<file path="src/rtl/bnn_layer_sequencer.sv">
// Sequences one BNN layer: latch an input vector, then per tile fetch weights,
// hold them on the combinational datapath, capture the result and stream it out.
module bnn_layer_sequencer #(
  parameter int INPUT_DIM  = 10,
  parameter int OUTPUT_DIM = 10,
  parameter int TILE_W     = 4
) (
  input  logic                             clock,
  input  logic                             reset,
  input  logic                             start,
  input  logic [TILE_W-1:0]                num_tiles,
  output logic                             busy,
  output logic                             done,
  input  logic                             in_valid,
  output logic                             in_ready,
  input  logic [INPUT_DIM*8-1:0]           in_vec,
  output logic                             wmem_rd_en,
  output logic [TILE_W-1:0]                wmem_addr,
  input  logic [OUTPUT_DIM*INPUT_DIM*8-1:0] wmem_rd_data,
  output logic [INPUT_DIM*8-1:0]           dp_value_in,
  output logic [OUTPUT_DIM*INPUT_DIM*8-1:0] dp_weight,
  input  logic [OUTPUT_DIM*8-1:0]          dp_value_out,
  output logic                             out_valid,
  input  logic                             out_ready,
  output logic [OUTPUT_DIM*8-1:0]          out_data,
  output logic [TILE_W-1:0]                out_tile
);

  typedef enum logic [2:0] {
    S_IDLE,
    S_LOAD_IN,
    S_FETCH,
    S_WAIT,
    S_COMPUTE,
    S_EMIT,
    S_DONE
  } state_t;

  state_t            state, state_nxt;
  logic [TILE_W-1:0] num_tiles_q;
  logic [TILE_W-1:0] tile_q;
  logic              last_tile;

  // num_tiles_q is never zero outside IDLE/DONE, so the subtraction cannot wrap in EMIT.
  assign last_tile = (tile_q == num_tiles_q - TILE_W'(1));
  assign wmem_addr = tile_q;

  // NOTE: sequential state uses non-blocking assignments so every register
  // samples the pre-edge value of every other register.
  always_ff @(posedge clock) begin
    if (reset) state <= S_IDLE;
    else       state <= state_nxt;
  end

  // NOTE: every output of this block gets a default first, so no path leaves
  // a signal unassigned and no latch is inferred.
  always_comb begin
    state_nxt  = state;
    busy       = (state != S_IDLE);
    done       = 1'b0;
    in_ready   = 1'b0;
    wmem_rd_en = 1'b0;
    out_valid  = 1'b0;
    unique case (state)
      S_IDLE: begin
        if (start) state_nxt = (num_tiles == '0) ? S_DONE : S_LOAD_IN;
      end
      S_LOAD_IN: begin
        in_ready = 1'b1;
        if (in_valid) state_nxt = S_FETCH;
      end
      S_FETCH: begin
        wmem_rd_en = 1'b1;
        state_nxt  = S_WAIT;
      end
      S_WAIT:    state_nxt = S_COMPUTE;
      S_COMPUTE: state_nxt = S_EMIT;
      S_EMIT: begin
        out_valid = 1'b1;
        if (out_ready) state_nxt = last_tile ? S_DONE : S_FETCH;
      end
      S_DONE: begin
        done      = 1'b1;
        state_nxt = S_IDLE;
      end
      default: state_nxt = S_IDLE;
    endcase
  end

  // NOTE: the wide data registers are reset too, so a dropped layer never
  // leaves stale vectors or results visible on the outputs.
  always_ff @(posedge clock) begin
    if (reset) begin
      num_tiles_q <= '0;
      tile_q      <= '0;
      dp_value_in <= '0;
      dp_weight   <= '0;
      out_data    <= '0;
      out_tile    <= '0;
    end else begin
      unique case (state)
        S_IDLE: begin
          if (start) begin
            num_tiles_q <= num_tiles;
            tile_q      <= '0;
          end
        end
        S_LOAD_IN: begin
          if (in_valid) dp_value_in <= in_vec;
        end
        // Read data arrives one cycle after the FETCH strobe.
        S_WAIT: dp_weight <= wmem_rd_data;
        S_COMPUTE: begin
          out_data <= dp_value_out;
          out_tile <= tile_q;
        end
        S_EMIT: begin
          if (out_ready && !last_tile) tile_q <= tile_q + TILE_W'(1);
        end
        default: ;
      endcase
    end
  end

endmodule

</file>
<file path="config.mk">
export PLATFORM = asap7
export DESIGN_NAME = bnn_layer_sequencer
export DESIGN_NICKNAME = d
export VERILOG_FILES = /design/src/rtl/bnn_layer_sequencer.sv
export SDC_FILE = /design/constraint.sdc
export NUM_CORES = 2
export LEC_CHECK = 0
export BUFFER_PORTS_ARGS = -buffer_cell BUFx3_ASAP7_75t_R
export CAP_MARGIN = 30
export CORE_AREA = 0.5 0.5 66.7 66.9
export CORNER = WC
export CTS_CLUSTER_DIAMETER = 25
export DETAILED_ROUTE_END_ITERATION = 10
export DIE_AREA = 0 0 67.2 67.4
export PLACE_DENSITY_LB_ADDON = 0.12
export REMOVE_ABC_BUFFERS = 1
export SYNTH_ARGS = -nofsm -noshare
export SYNTH_HDL_FRONTEND = slang
export SYNTH_SLANG_ARGS = --single-unit
</file>
<file path="constraint.sdc">
# times in ps, capacitances in fF
create_clock -name clock -period 380 [get_ports clock]
set_clock_uncertainty 15 [all_clocks]
set_input_delay 19 -clock clock [delete_from_list [all_inputs] [get_ports clock]]
set_output_delay 19 -clock clock [all_outputs]
set_load 0.5 [all_outputs]
</file>
==> flow_metrics.tcl <==
set metrics [dict create \
    drt-wirelength-per-cell_um 2.83 \
    start_util_pct 14.3 \
    path_cells "BUFx3, OR3x4, BUFx12f, BUFx6f, BUFx12f, BUFx6f, NAND2x1, OA211x2" \
    synth_area_sq_um 627 \
    first_global_vias 49600 \
    crit_required_ps 498 \
    cts_buffer_depth 4 \
    cap_viol_max_count 0 \
    hold_violations 664 \
    synth_top_cell_by_area "DFFHQNx1" \
    register_area_sq_um 284 \
    synthTopCellsByArea "DFFHQNx1 (45%), OA211x2 (18%), BUFx2 (14%), NAND2x1 (12%), INVx1 (6.8%)" \
    gp_congestion 0.590 \
    period_needed_ps 496 \
    fin_nets 10300 \
    p_per_area_nw_per_um2 8890 \
    fp-row-count 245 \
    ant_nets 0 \
    critPathMaxFanout 10 \
    avgViaCountPerCell 5.90 \
    critical_path_class "reg2reg" \
    grt_overflow_total 0 \
    finalSetupViolations 982 \
    first_pass_iters 4 \
    fin_area_sq_um 1030 \
    hpwl_um 22500 \
    setup_ws_ps -116 \
    violations "hold timing, setup timing" \
    p_total_mw 9.18 \
    drive_gt1_share_pct 69.6 \
    grtUsageTotal_pct 7.05 \
    core_area_sq_um 4380 \
    yosysWarnings 1 \
    final_common_cell "BUFx2" \
    critPathMaxStageDelay_ps 86 \
    num_vias 59700 \
    portBuffers 1941 \
    final_cell_mix "BUFx2 (3150), BUFx3 (1982), INVx1 (975), DFFHQNx1 (975), OA211x2 (970)" \
    relSlewSlack_pct 41.5 \
    multi_input_area_sq_um 206 \
    cts_buffers 78 \
    start_kind "flop" \
    power_leakage_nw 16500 \
    ys_types 26 \
    endpoint_kind "flop" \
    die_h_um 67.4 \
    numClockSinks 975 \
    rsz0062_at_grt "yes" \
    slowest_stage "DFFHQNx1" \
    die-area_sq_um 4530 \
    grt_max_degree 65 \
    diodes 0 \
    synth_seq_cells 975 \
    max_freq_ghz 2.02 \
    ctsRootBufferMaster "BUFx16f" \
    drc 0 \
    die_w_um 67.2 \
    cts_tree "built" \
    syn_inst 5244 \
    fillers 20100 \
    path_buf_inv 5 \
    crit_family "buffers and inverters" \
    hp-class "in2reg" \
    finalCritPeriodShare_pct 131 \
    tns_ps -90516 \
    hold_ws_ps -55.8 \
    post_synth.cell_area_avg_sq_um 0.120 \
    path_clk_slew_ps 20 \
    slew_violations 0 \
    wl_um 28600 \
    grt_pass1_wl_um 36900 \
    syn_to_final_growth_pct 64.6 \
    ir_drop_mv 3.97 \
    utilization_pct 23.6 \
    synth.top_cell.area_share_pct 45.3 \
    insertion_delay_ps 160 \
    status "finished, violations left" \
    dpl-instance-area_sq_um 745 \
    tightest_slew_ps 187 \
    ios 1942 \
    drtIter0Drc 780 \
    seq_area_frac_synth_pct 45.3 \
    arrival_ps 614 \
    cts_max_level 3 \
]
==> Yosys cell counts <==
cell type     n
BUFx6f        8
AO221x1       1
OR4x1         2
AOI211x1      1
XNOR2x2       1
BUFx4f       11
BUFx3        58
INVx1       979
AOI21x1       5
AND3x1        6
DFFHQNx1    975
OR3x1         6
OA21x2       10
XOR2x1        1
AND5x1        4
OA211x2     970
AO21x1        6
AND2x2        2
BUFx12f       1
OR2x2        82
AND4x1        2
XOR2x2        1
BUFx2      1217
NAND2x1     891
NOR2x1        3
NAND3x1       1
==> worst min-delay path, cell delays in order <==
cell	delay, ps
BUFx2	23
BUFx3	24
BUFx2	26
OA211x2	46
==> registers in the layout, indices dropped and copies added, names as in the netlist <==
signal and cells:
out_tile 4, dp_value_in 80, out_data 80, state 3, num_tiles_q 4, dp_weight 800
wmem_addr 4
==> layout make-up <==
| class | instances | share of cell area, % |
|---|---|---|
| clock inverters | 11 | 0.203 |
| well taps | 737 | 2.08 |
| inverters | 979 | 4.16 |
| flip-flops and latches | 975 | 27.5 |
| multi-input cells | 1995 | 19.9 |
| repair buffers | 5290 | 42.0 |
| clock buffers | 124 | 4.10 |
==> report_power, final <==
| part | internal (mW) | total (mW) | switching (mW) |
|---|---|---|---|
| Clock | 1.96 | 2.99 | 1.03 |
| Sequential | 3.11 | 3.34 | 0.232 |
| Combinational | 1.71 | 2.85 | 1.12 |
==> per-stage QoR <==
| stage | setup WS (ps) | std cells | hold WS (ps) |
|---|---|---|---|
| after CTS | -121 | 8408 | -136 |
| after global routing | -139 | 10100 | -73.4 |
| after global placement | -103 | 6834 | 32.1 |
| after detailed placement | -99.4 | 6834 | 32.7 |
| after floorplan | -9247 | 3949 | -3.00 |
| final | -116 | 10100 | -55.8 |
==> per-layer routing <==
metal	GRT usage, %	routed length (um)	share of wire (%)	vias to the layer above
M5	3.71	2270	7.9	8
M7	0	2	0.0070	-
M3	11.6	11400	40	3493
M4	5.60	3850	13	1265
M1	-	-	-	23700
M6	0	1	0.0035	2
M2	14.4	11100	39	31200
==> cells by family (layout without fill, tap and decap cells) <==
| group | Yosys count | after routing | share of synthesized area (%) |
|---|---|---|---|
| buf+inv | 2274 | 6404 | 22.2 |
| flops | 975 | 975 | 45.3 |
| xor+xnor | 3 | 3 | 0.0790 |
| simple gates | 999 | 999 | 14.0 |
| compound gates | 993 | 993 | 18.4 |
==> timing repair <==
| action | 4_1_cts | 5_1_grt |
|---|---|---|
| gates resized for setup | 160 | 78 |
| endpoints found under the hold margin | 971 | 971 |
| setup buffers | 30 | 10 |
| setup endpoints to repair | 1055 | 1027 |
| cloned | 8 | 8 |
| hold buffers | 1402 | 1686 |
| pin swaps | 3 | 19 |
==> final timing paths <==
kind,startpoint,end,slack [ps],depth (start not counted)
worst min-delay path,wmem_rd_data[272],dp_weight[272]$_SDFFE_PP0P_,-56,4
worst min register to register,out_data[25]$_SDFFE_PP0P_,out_data[25]$_SDFFE_PP0P_,100,2
worst max-delay path,state[1]$_SDFFE_PP0P_,dp_weight[637]$_SDFFE_PP0P_,-116,8
worst max register to register,state[1]$_SDFFE_PP0P_,dp_weight[637]$_SDFFE_PP0P_,-116,8
Note: power is estimated with default switching activity, not from simulation.
